--- src/rtl/regset_arbiter.sv ---
// regset_arbiter: two-requester round-robin arbiter and sequencer for the
// 8x4 register set. One transaction takes three clocks: grant (IDLE->ACCESS),
// regset access on the intervening negedge (ACCESS->DONE), release (DONE->IDLE).
// All outputs come straight from registers.
module regset_arbiter #(
    parameter int DW = 4,
    parameter int AW = 3
) (
    input  logic          Clk,
    input  logic          Rst_n,
    // port A
    input  logic          Req_A,
    input  logic          RW_A,
    input  logic [AW-1:0] Addr_A,
    input  logic [DW-1:0] Wdata_A,
    output logic          Gnt_A,
    output logic          Done_A,
    output logic [DW-1:0] Rdata_A,
    // port B
    input  logic          Req_B,
    input  logic          RW_B,
    input  logic [AW-1:0] Addr_B,
    input  logic [DW-1:0] Wdata_B,
    output logic          Gnt_B,
    output logic          Done_B,
    output logic [DW-1:0] Rdata_B,
    // status
    output logic          Busy,
    // regset side
    output logic [AW-1:0] Rs_Address,
    output logic          Rs_RW,
    output logic [DW-1:0] Rs_Data_in,
    input  logic [DW-1:0] Rs_Data_out
);

    typedef enum logic [1:0] {
        S_IDLE   = 2'd0,
        S_ACCESS = 2'd1,
        S_DONE   = 2'd2
    } state_t;

    // Port identifiers used for owner/last tracking
    localparam logic PORT_A = 1'b0;
    localparam logic PORT_B = 1'b1;

    state_t        state_q,   state_d;
    logic          owner_q,   owner_d;
    logic          last_q,    last_d;
    logic          op_wr_q,   op_wr_d;
    logic [AW-1:0] rs_addr_q, rs_addr_d;
    logic          rs_rw_q,   rs_rw_d;
    logic [DW-1:0] rs_din_q,  rs_din_d;
    logic          gnt_a_q,   gnt_a_d;
    logic          gnt_b_q,   gnt_b_d;
    logic          done_a_q,  done_a_d;
    logic          done_b_q,  done_b_d;
    logic [DW-1:0] rdata_a_q, rdata_a_d;
    logic [DW-1:0] rdata_b_q, rdata_b_d;
    logic          busy_q,    busy_d;

    logic          pick_b;

    // State and output registers; reset leaves Last = B so A wins the first tie
    always_ff @(posedge Clk or negedge Rst_n) begin
        if (!Rst_n) begin
            state_q   <= S_IDLE;
            owner_q   <= PORT_A;
            last_q    <= PORT_B;
            op_wr_q   <= 1'b0;
            rs_addr_q <= '0;
            rs_rw_q   <= 1'b0;
            rs_din_q  <= '0;
            gnt_a_q   <= 1'b0;
            gnt_b_q   <= 1'b0;
            done_a_q  <= 1'b0;
            done_b_q  <= 1'b0;
            rdata_a_q <= '0;
            rdata_b_q <= '0;
            busy_q    <= 1'b0;
        end else begin
            state_q   <= state_d;
            owner_q   <= owner_d;
            last_q    <= last_d;
            op_wr_q   <= op_wr_d;
            rs_addr_q <= rs_addr_d;
            rs_rw_q   <= rs_rw_d;
            rs_din_q  <= rs_din_d;
            gnt_a_q   <= gnt_a_d;
            gnt_b_q   <= gnt_b_d;
            done_a_q  <= done_a_d;
            done_b_q  <= done_b_d;
            rdata_a_q <= rdata_a_d;
            rdata_b_q <= rdata_b_d;
            busy_q    <= busy_d;
        end
    end

    // Next-state and next-output logic; Rs_RW defaults low so it can only be
    // high for the single ACCESS cycle that follows a write grant
    always_comb begin
        state_d   = state_q;
        owner_d   = owner_q;
        last_d    = last_q;
        op_wr_d   = op_wr_q;
        rs_addr_d = rs_addr_q;
        rs_rw_d   = 1'b0;
        rs_din_d  = rs_din_q;
        gnt_a_d   = gnt_a_q;
        gnt_b_d   = gnt_b_q;
        done_a_d  = done_a_q;
        done_b_d  = done_b_q;
        rdata_a_d = rdata_a_q;
        rdata_b_d = rdata_b_q;
        pick_b    = 1'b0;

        case (state_q)
            S_IDLE: begin
                if (Req_A || Req_B) begin
                    // B wins when it is alone, or on a tie when A was served last
                    pick_b    = Req_B && (!Req_A || (last_q == PORT_A));
                    owner_d   = pick_b ? PORT_B : PORT_A;
                    last_d    = pick_b ? PORT_B : PORT_A;
                    op_wr_d   = pick_b ? RW_B    : RW_A;
                    rs_addr_d = pick_b ? Addr_B  : Addr_A;
                    rs_din_d  = pick_b ? Wdata_B : Wdata_A;
                    rs_rw_d   = pick_b ? RW_B    : RW_A;
                    gnt_a_d   = !pick_b;
                    gnt_b_d   = pick_b;
                    state_d   = S_ACCESS;
                end
            end

            S_ACCESS: begin
                // The regset acted on the negedge inside this cycle. Read data
                // is captured only for reads; after a write Data_out is Z.
                if (owner_q == PORT_B) begin
                    done_b_d = 1'b1;
                    if (!op_wr_q) rdata_b_d = Rs_Data_out;
                end else begin
                    done_a_d = 1'b1;
                    if (!op_wr_q) rdata_a_d = Rs_Data_out;
                end
                state_d = S_DONE;
            end

            S_DONE: begin
                done_a_d = 1'b0;
                done_b_d = 1'b0;
                gnt_a_d  = 1'b0;
                gnt_b_d  = 1'b0;
                state_d  = S_IDLE;
            end

            default: begin
                gnt_a_d  = 1'b0;
                gnt_b_d  = 1'b0;
                done_a_d = 1'b0;
                done_b_d = 1'b0;
                state_d  = S_IDLE;
            end
        endcase

        busy_d = (state_d != S_IDLE);
    end

    assign Gnt_A      = gnt_a_q;
    assign Gnt_B      = gnt_b_q;
    assign Done_A     = done_a_q;
    assign Done_B     = done_b_q;
    assign Rdata_A    = rdata_a_q;
    assign Rdata_B    = rdata_b_q;
    assign Busy       = busy_q;
    assign Rs_Address = rs_addr_q;
    assign Rs_RW      = rs_rw_q;
    assign Rs_Data_in = rs_din_q;

endmodule

--- config.mk ---
export PLATFORM = ihp-sg13g2
export DESIGN_NAME = regset_arbiter
export DESIGN_NICKNAME = d
export VERILOG_FILES = /design/src/rtl/regset_arbiter.sv
export SDC_FILE = /design/constraint.sdc
export NUM_CORES = 1
export LEC_CHECK = 0
export BUFFER_PORTS_ARGS = -buffer_cell sg13g2_buf_4
export CAP_MARGIN = 25
export CORE_MARGIN = 24
export CORE_UTILIZATION = 45
export CTS_CLUSTER_SIZE = 6
export DETAILED_ROUTE_END_ITERATION = 8
export HOLD_SLACK_MARGIN = 0.08
export MAX_ROUTING_LAYER = Metal4
export PLACE_DENSITY_LB_ADDON = 0.05
export SLEW_MARGIN = 40
export SYNTH_ARGS = -nofsm -noshare
export SYNTH_HDL_FRONTEND = slang
export SYNTH_SLANG_ARGS = --single-unit
--- constraint.sdc ---
create_clock -name Clk -period 1.6 [get_ports Clk]
set_input_delay 0.32 -clock Clk [delete_from_list [all_inputs] [get_ports Clk]]
set_output_delay 0.32 -clock Clk [all_outputs]
set_load 0.005 [all_outputs]
Yosys cells after proc, flatten, opt, wreduce, memory -nomap -nowiden
Cells that the tools add are included.
{ "classes": {"eq_ne": 4, "n_mux": 16, "bitwise": 5, "reduce_logical": 13} }
{ "op_table": {"columns": ["op", "count"], "rows": [
  ["$mux 1", 8],
  ["$pmux 1 s2", 4],
  ["$reduce_and 2->1", 4],
  ["$ne 2x2->1 const B", 3],
  ["$reduce_and 3->1", 2],
  ["$not 1->1", 5],
  ["$mux 4", 1],
  ["$pmux 2 s2", 1],
  ["$mux 3", 1],
  ["$eq 2x1->1 const B", 1],
  ["$logic_not 1->1", 2],
  ["$logic_not 2->1", 1],
  ["$logic_or 1x1->1", 2],
  ["$mux 2", 1],
  ["$reduce_bool 2->1", 1],
  ["$logic_and 1x1->1", 1]
]} }
{ "totals": {"register_bits": 26, "input_bits": 24, "wordCells": 52} }

Depth between registers and ports, before layout
Gate-level depths: netlist of run 1.
{ "depth": {"word_depth": 6, "ltp_mapped": 5, "mapped_depth_nobuf": 4} }

Worst setup path before layout of run 1
No wires, ideal clock.
{ "synth_path": {"kind": "in2reg", "from": "in Req_B", "to": "reg rs_addr_q[1], in the netlist Rs_Address[1]", "setup_ps": 127, "t_arrival_ps": 824, "path_slack_ps": 649, "stages": 4, "cell_sequence": "o21ai_1 buf_8 a22oi_1 o21ai_1"} }
{ "synth_via": {"elab_chain_cells": 2, "elab_cells_between_ends": 4, "cone_classes": "mux: 1; reduce/logical: 3"} }
{ "synth_rtl": {"columns": ["item", "line_no", "source"], "rows": [
  ["start, declared", "20", "input logic Req_B,"],
  ["$logic_and 1x1->1 / $logic_or 1x1->1 (equally long branches)", "120, 118", null],
  ["$mux 3 / $reduce_and 2->1 (equally long branches)", null, null],
  ["end signal, assigned", "85", "rs_addr_q <= rs_addr_d;"],
  ["end, declared", "50", "logic [AW-1:0] rs_addr_q, rs_addr_d;"]
]} }
Parallel ways exist; a longest one is shown, timed or not.
A chain may end at the register's enable or synchronous reset.

Worst setup path in the final report of run 1
{ "layout_path": {"from": "reg state_q[0]", "to": "reg rs_din_q[2], in the netlist Rs_Data_in[2]"} }
{ "layout_via": {"elab_chain_cells": 2} }
{ "layout_rtl": {"columns": ["item", "line_no", "source"], "rows": [
  ["start, declared", "46", "state_t state_q, state_d;"],
  ["start signal, assigned", "81", "state_q <= state_d;"],
  ["$logic_not 2->1", "116", "case (state_q)"],
  ["$reduce_and 2->1 (no source line)", null, null],
  ["end signal, assigned", "87", "rs_din_q <= rs_din_d;"],
  ["end, declared", "52", "logic [DW-1:0] rs_din_q, rs_din_d;"]
]} }
No other way between the ends.

==> metrics, run 1 <==
status completed; Setup Skew 0.00458 ns; via count 805; RSZ-0062 raised after global routing no; Port Buffer Count 44; P_leak 102 nW; CP max stage cell dfrbpq_1; H-tree levels 2; CP endpoint kind flop; critical path fanouts, max 8; pwr dens 889 nW/µm²; Startpoint Class flop; Diodes inserted 0; worst hold path class input pin to flop; final worst slack 0.532 ns; Mapped Avg Cell Area approximately 22 µm²; reg-to-reg critical path endpoint Rs_Data_in[2]$_DFFE_PN0P_; Die Wd 114 µm; hold wc startpoint Wdata_A[1]; post-synth top area share 64.8%; Max Clk Rate 0.936 GHz; total CTS buffers 5; Hold Path End Rs_Data_in[1]$_DFFE_PN0P_; min Tclk post-route between 1 and 1.5 ns; First-pass DRT Iterations 2; WL final 4.07 mm; Slew @ Worst Pin ~0.36 ns; DP HPWL 3.39 mm; Post-synth top cells dfrbpq_1 (26), mux2_1 (12), o21ai_1 (9); Remaining Overflow, GRT 0; io pins 45; Tap Count 0; Routed Antenna Nets 0; synthesized instance count 88; DR vias/cell around 5.6; Area growth syn-to-layout 35.9%; residual DRC count 0; ys flop type dfrbpq_1; Crit Path Class flop to flop; Post-layout nets 167; Required @ worst endpoint around 1.7 ns; CP cell instances nor2_2 > o21ai_1 > buf_1 > a22oi_1 > o21ai_1; postcts setup bufs 0; cell family with most CP delay compound AO/OA/AOI/OAI gates; max-slew violation count 0; CP dominant cell by count o21ai_1; Starting Density 49.4%; worst vdd ir about 0.0034 V; die area 13000 µm²; crit share post-route 66.8%; CTS tree done; largest net degree at the start of global routing 9; post_cts resized 0; Syn Nets 112; clk slew on worst S/H paths 0.08 ns; initial antenna violation count 0; Core ar. around 4000 µm²; Syn. warnings 1; Synth Cell Area 1960 µm²; synth top area cells dfrbpq_1 (65%), mux2_1 (11%), o21ai_1 (4.2%); worst skew pair latency 0.20 ns; Setup TNS Final 0 ns; Max Root-Sink Buffers 2; Tot GR Track Use 6.28%; std cell rows 16; WP buf/inv 1; top-count cell post-synth dfrbpq_1; sequential area share after synthesis between 60% and 70%; first-iteration detailed-routing DRC count 60; final hold vios 0; #FFs+latches synth 26; count of cell types in the netlist 20; internal reg-to-reg setup slack 0.53 ns; vias in the first global route 923; worst reg2reg path startpoint state_q[0]$_DFF_PN0_; Max-slew headroom 85.6%; CTS Sinks 26; Setup Viol. Count Final 0; Final GP Congestion 0.642; WL per Instance 28.4 µm; CP peak stage delay approximately 0.29 ns; max cap viols 0; max-fanout violation count 0; Worst Path Arrival 1.14 ns; Yosys top cell by area dfrbpq_1; post-cts hold buffer count 0; clk root buf buf_2; pre-CTS setup slack 0.348 ns; first-pass GRT wire length 6.18 mm; Hold Path Depth 3; layout cell share with drive strength beyond 1 38.5%; die height 114 µm; path depth of the worst reg2reg path 5
[area by class of cell]
class	instances	area, µm²
timing repair buffer	50	682
multi-input combinational	54	624
fill	192	1310
clock inverter	2	10.9
clock buffer	5	45.4
sequential	26	1270
inverter	6	34.5
[layer usage]
layer / track usage, % / wire (µm) / up-vias
Metal3: 7.29 / 1900 / 0
Metal2: 11.2 / 2160 / 370
Metal1: - / - / 435
Metal5: - / 0 / -
Metal4: 0 / 0 / 0
[metrics by stage]
step	std cells	cell area, µm²	hold slack [ns]	util, %	power (mW)
6_report	143	2670	0.283	67.2	2.37
5_1_grt	143	2670	0.271	67.2	2.51
4_1_cts	143	2670	0.281	67.2	2.40
3_5_place_dp	136	2610	0.286	65.7	2.22
3_3_place_gp	136	2610	0.286	65.7	2.19
2_1_floorplan	88	1970	0.269	-	1.79
[state kept, by name (all words and copies together) (netlist names)]
signal      cells
last_q          1
Rdata_B         4
Gnt_A           1
Gnt_B           1
op_wr_q         1
Rdata_A         4
Rs_Address      3
Rs_RW           1
Busy            1
owner_q         1
Rs_Data_in      4
Done_A          1
Done_B          1
state_q         2
[power breakdown]
group | switching [mW] | internal (mW)
Clock | 0.131 | 0.0668
Sequential | 0.139 | 1.31
Combinational | 0.276 | 0.453
[worst max path at each step]
stage                         startpoint                   endpoint  slack [ns]  cells after the start
global placement                   Req_B  Rs_Data_in[2]$_DFFE_PN0P_        0.40                      5
detailed placement                 Req_B  Rs_Data_in[2]$_DFFE_PN0P_        0.35                      5
CTS                 state_q[0]$_DFF_PN0_  Rs_Data_in[2]$_DFFE_PN0P_        0.53                      5
global route        state_q[0]$_DFF_PN0_  Rs_Data_in[2]$_DFFE_PN0P_        0.44                      5
floorplan                          Req_B  Rs_Address[1]$_DFFE_PN0P_        0.65                      4
finish              state_q[0]$_DFF_PN0_  Rs_Data_in[2]$_DFFE_PN0P_        0.53                      5
[placed cells by master, fill, tap and decap left out]
cell type / netlist / final
dfrbpq_1: 26 / 26
nand2_2: 2 / 2
mux2_1: 12 / 12
inv_2: 1 / 1
nor2b_1: 1 / 1
a22oi_1: 6 / 6
and3_1: 1 / 1
buf_1: 0 / 6
buf_2: 1 / 5
nand4_1: 1 / 1
a21oi_1: 4 / 4
nor2_1: 2 / 2
nand2b_1: 2 / 2
and2_1: 1 / 1
nand2_1: 8 / 8
nor3_2: 2 / 2
buf_4: 0 / 44
a21o_1: 2 / 2
o21ai_1: 9 / 9
inv_1: 5 / 7
nor2_2: 1 / 1
[logic make-up (layout without fill, tap and decap cells)]
family,Yosys count,count (layout),share of synthesized area (%)
AND/OR/NAND/NOR,21,21,10.1
flip-flops,26,26,64.8
AO/OA/AOI/OAI,21,21,10.6
buffers and inverters,8,63,3.42
multiplexers,12,12,11.1
[worst reg2reg max path, stage delays in order, from the launching register on]
cell and delay [ns]:
dfrbpq_1 0.29, nor2_2 0.09, o21ai_1 0.16, buf_1 0.24, a22oi_1 0.11, o21ai_1 0.05
Note: power is estimated with default switching activity, not from simulation.
==> run 2, diff against run 1 <==
Settings changed: CORE_UTILIZATION 45 to 44.
Clock period 1.6 ns to 0.86 ns, I/O delays scaled along.
==> run 2 against run 1 <==
  * Clock power rose by 81%
  * Clock skew rose by 0.0087 ns
  * Cell count rose by 13%
  * Critical path type unchanged
==> metrics, run 2 (same netlist as run 1, synthesis figures left out) <==
Max-slew headroom 92.0%; Hold Path Depth 3; clk root buf buf_2; Slew @ Worst Pin 0.199 ns; Diodes inserted 0; worst reg2reg path startpoint last_q$_DFFE_PN1P_; grt Metal4 use 0%; vias in the first global route 955; CP endpoint kind flop; layout cell share with drive strength beyond 1 41.0%; clock share of power 7.8%; DP HPWL 3.38 mm; crit share post-route 98.3%; P_leak 111 nW; Remaining Overflow, GRT 0; overall power 4.60 mW; min Tclk post-route 0.846 ns; switching power between 1 and 1.5 mW; WL final 4.13 mm; worst hold path class input pin to flop; Max Clk Rate 1.18 GHz; RSZ-0062 raised after global routing yes; Startpoint Class flop; DR vias/cell 5.29; path depth of the worst reg2reg path 4; Setup Viol. Count Final 0; Area growth syn-to-layout 44.2%; Hold Path End Rs_Data_in[0]$_DFFE_PN0P_; status completed; sequential power share 58.3%; CP cell instances nand2b_1 > nand2_2 > o21ai_1 > a21o_1; CP peak stage delay 0.22 ns; Starting Density 45.8%; internal reg-to-reg setup slack 0.01 ns; Tap Count 0; Comb pwr share 33.9%; via count 852; worst vdd ir roughly 0.015 V; final worst slack 0.0142 ns; io pins 45; residual DRC count 0; WP buf/inv 0; pwr dens 1620 nW/µm²; largest net degree at the start of global routing 9; max-slew violation count 0; Sw Ratio 22.8%; Setup Skew around 0.013 ns; Worst Path Arrival 0.93 ns; gr busiest metal Metal2; hold wc startpoint Wdata_A[0]; Metal3 Track Usage GR 7.46%; Util after Layout 66.1%; cell family with most CP delay compound AO/OA/AOI/OAI gates; first-iteration detailed-routing DRC count 28; pre-CTS setup slack -0.0391 ns; Tot GR Track Use 6.31%; Final Non-Filler Cells between 150 and 200; total CTS buffers 5; Required @ worst endpoint roughly 0.95 ns; Routed Antenna Nets 0; max-fanout violation count 0; Crit Path Class flop to flop; max cap viols 0; Port Buffer Count 44; First-pass DRT Iterations 4; CP max stage cell dfrbpq_1; Setup TNS Final 0 ns; CTS tree done; reg-to-reg critical path endpoint op_wr_q$_DFFE_PN0P_; first-pass GRT wire length approximately 6.3 mm; commonest non-fill, non-tap cell in the layout buf_4; Metal2 GRT Util 11.1%; CTS Sinks 26; die area about 13000 µm²; Max Root-Sink Buffers 2; commonest cells after routing, fill and taps aside buf_4 (44), dfrbpq_1 (24), buf_1 (17), mux2_1 (12), buf_2 (11); Pint 3.55 mW; Core ar. 4290 µm²; clk slew on worst S/H paths 0.08 ns; Die Wd 115 µm; critical path fanouts, max 5; initial antenna violation count 0; Final GP Congestion 0.620; final hold vios 0; die height 115 µm; Post-layout nets between 150 and 200; WL per Instance about 26 µm; worst skew pair latency between 0.2 and 0.25 ns; placed cell count between 100 and 150; H-tree levels 2; std cell rows 17
## run 2: cell count changes in the layout (fill, tap and decap cells not counted), sizes merged
cell / change
buf: +18
## run 2: area by class of cell
type	count	area, µm²
fillers	221	1450
inverters	6	36.3
repair buffers	68	840
multi-input cells	54	624
clock buffers	5	45.4
clock inverters	2	10.9
flip-flops and latches	26	1280
## run 2: how the worst max path moves through the flow
| stage | from | end | slack (ns) | depth (start not counted) |
|---|---|---|---|---|
| after floorplan | state_q[0]$_DFF_PN0_ | Rs_Address[1]$_DFFE_PN0P_ | 0.03 | 5 |
| after global placement | Req_B | Rs_Address[0]$_DFFE_PN0P_ | -0.04 | 5 |
| after detailed placement | Req_B | Rs_Data_in[0]$_DFFE_PN0P_ | -0.04 | 5 |
| after CTS | state_q[1]$_DFF_PN0_ | Rdata_B[0]$_DFFE_PN0P_ | 0.006 | 4 |
| after global routing | last_q$_DFFE_PN1P_ | op_wr_q$_DFFE_PN0P_ | -0.06 | 4 |
| final | last_q$_DFFE_PN1P_ | op_wr_q$_DFFE_PN0P_ | 0.01 | 4 |
## run 2: routing by layer
metal / wire length [µm] / up-vias / part of all wire [%]
Metal4: 12 / 0 / 0.29
Metal5: 0 / - / 0
Metal1: - / 475 / -
Metal3: 1960 / 4 / 48
Metal2: 2150 / 373 / 52
## run 2: repair_timing
action,CTS,global route
resized for setup,3,3
setup buffers,10,6
pin swaps,1,8
endpoints found under the setup margin,12,18
hold buffers,0,0
## run 2: tightest hold or removal path: cells and delay by family
| family | cells | cell delay, ns |
|---|---|---|
| simple gates | 1 | 0.03 |
| compound gates | 1 | 0.05 |
| buf+inv | 1 | 0.06 |
## run 2: power groups by stage
stage               combinational [mW]  clock [mW]  sequential [mW]
finish                            1.56       0.358             2.68
detailed placement                1.45           0             2.72
global route                      1.74       0.427             2.73
floorplan                        0.659           0             2.67
CTS                               1.54       0.373             2.69
global placement                  1.42           0             2.71
## run 2: stage by stage
stage / instance area (µm²) / hold WS [ns]
6_report: 2830 / 0.135
5_1_grt: 2830 / 0.117
4_1_cts: 2790 / 0.124
3_5_place_dp: 2650 / 0.284
3_3_place_gp: 2650 / 0.286
2_1_floorplan: 1970 / 0.269
==> run 3, diff against run 2 <==
Settings changed: BUFFER_PORTS_ARGS -buffer_cell sg13g2_buf_4 to default, CORE_UTILIZATION 44 to 45, DONT_BUFFER_PORTS from default to 1.
==> run 3 against run 2 <==
  * Flip-flop and latch count stayed put
  * Largest power group unchanged
  * Cell area is 15% lower
  * First-iteration DRC count is 79% higher
  * Non-clock buffer count is 35 lower
  * Clock power is 4% higher
  * Critical path depth stayed put
==> metrics, run 3 (same netlist as run 1, synthesis figures left out) <==
Core ar. about 4000 µm²; clk root buf buf_2; sequential power share about 67%; CP peak stage delay 0.22 ns; WL Metal2 between 2 and 2.5 mm; Setup Skew 0.00586 ns; io pins 45; critical path fanouts, max 4; commonest cells after routing, fill and taps aside dfrbpq_1 (22), buf_1 (16), dlygate4sd3_1 (13), mux2_1 (12), o21ai_1 (9); DR vias/cell approximately 6; std cell rows 16; status completed; cell family with most CP delay simple AND/OR/NAND/NOR gates; final hold vios 0; layout cell share with drive strength beyond 1 between 10% and 20%; initial antenna violation count 0; Port Buffer Count 0; worst vdd ir 0.00947 V; die area 13000 µm²; total CTS buffers 5; Placement Cell Area 2010 µm²; area of the multi-input gates 624 µm²; Die Wd around 110 µm; crit share post-route between 90% and 100%; FF/Latch Area 1280 µm²; Final Non-Filler Cells 126; Max Root-Sink Buffers 2; Routed Antenna Nets 0; vias in the first global route a little over 800; Tap Count 0; Tot GR Track Use 6.08%; minimum hold slack a little over 0.06 ns; Remaining Overflow, GRT 0; Pint 3.16 mW; WP buf/inv 1; pre-CTS setup slack -0.00764 ns; first-iteration detailed-routing DRC count 50; DP HPWL 2.99 mm; routed wl Metal3 1.99 mm; Area growth syn-to-layout 22.0%; Setup Viol. Count Final 0; P_leak 116 nW; largest net degree at the start of global routing 27; WL per Instance 31.7 µm; CP endpoint kind flop; Starting Density between 40% and 50%; Max-slew headroom 92.0%; Fill cells between 150 and 200; Worst Path Arrival 0.93 ns; Startpoint Class flop; pwr dens 1730 nW/µm²; CTS tree done; clock share of power 9.0%; Final GP Congestion approximately 0.64; final worst slack 0.0283 ns; die height ~110 µm; max-fanout violation count 0; first-pass GRT wire length 5.78 mm; max cap viols 0; Required @ worst endpoint about 0.95 ns; placed cell count 95; Post-layout nets 150; Slew @ Worst Pin about 0.2 ns; worst skew pair latency 0.21 ns; Comb pwr share 24.4%; final instance area 2400 µm²; Util after Layout 60.3%; H-tree levels 2; CP cell instances inv_2 > nand2_2 > nor3_2 > mux2_1; max-slew violation count 0; worst hold path class input pin to asynchronous set/reset pin; Sw Ratio a little under a quarter; Crit Path Class flop to flop; First-pass DRT Iterations 4; CTS Sinks 26; CP max stage cell dfrbpq_2; switching power ~0.98 mW; Diodes inserted 0; Metal4 wire len 7 µm; Max Clk Rate 1.20 GHz; min Tclk post-route 0.832 ns; WL final 4.00 mm; residual DRC count 0; commonest non-fill, non-tap cell in the layout dfrbpq_1; clk slew on worst S/H paths 0.08 ns; via count ~760; RSZ-0062 raised after global routing yes
run 3: cell count changes in the layout (fill, tap and decap cells not counted):
cell           before  now
buf_4              44    1
dlygate4sd3_1       0   13
buf_2              11    6
dfrbpq_1           24   22
dfrbpq_2            2    4
and3_1              0    1
and3_2              1    0
buf_1              17   16
buf_8               1    2
run 3: path summary, 6_finish.rpt:
kind / start / end / slack [ns] / depth (start not counted)
max reg2reg: state_q[1]$_DFF_PN0_ / Rdata_B[0]$_DFFE_PN0P_ / 0.03 / 4
max in group asynchronous: Rst_n / Rdata_A[3]$_DFFE_PN0P_ / 0.77 / 0
min reg2reg: state_q[1]$_DFF_PN0_ / Gnt_A$_DFFE_PN0P_ / 0.28 / 1
min in group Clk: Wdata_B[2] / Rs_Data_in[2]$_DFFE_PN0P_ / 0.09 / 2
min: Rst_n / Gnt_A$_DFFE_PN0P_ / 0.06 / 0
max: state_q[1]$_DFF_PN0_ / Rdata_B[0]$_DFFE_PN0P_ / 0.03 / 4
run 3: cell type report:
class,instances,area share [%]
clock buffer,5,1.89
clock inverter,2,0.454
inverter,6,1.51
multi-input combinational,54,26.0
sequential,26,53.4
timing repair buffer,33,16.7
run 3: what timing repair did:
item | 4_1_cts | 5_1_grt
resized for setup | 3 | 4
pin swaps | 2 | 6
hold buffers | 8 | 5
setup buffers | 7 | 5
hold endpoints to repair | 33 | 34
endpoints found under the setup margin | 13 | 18
run 3: layer usage:
metal / part of all wire (%) / GRT usage, % / up-vias
Metal1: - / - / 402
Metal3: 50 / 7.80 / 4
Metal4: 0.18 / 0 / 0
Metal2: 50 / 9.91 / 351
Metal5: 0 / - / -
run 3: through the flow:
stage	TNS (ns)	power, mW
after CTS	-0.0142	4.10
after floorplan	0	3.33
after detailed placement	-0.0288	3.62
final	0	4.15
after global placement	0	3.60
after global routing	-0.135	4.36
run 3: power groups by stage:
stage / Sequential (mW) / Combinational [mW] / Clock [mW]
finish: 2.76 / 1.01 / 0.371
global route: 2.82 / 1.11 / 0.426
CTS: 2.78 / 0.934 / 0.383
detailed placement: 2.81 / 0.812 / 0
global placement: 2.81 / 0.796 / 0
floorplan: 2.67 / 0.659 / 0
run 3: worst register-to-register path, stage by stage (launching register included):
cell and delay [ns]:
dfrbpq_2 0.22, inv_2 0.04, nand2_2 0.08, nor3_2 0.18
mux2_1 0.21
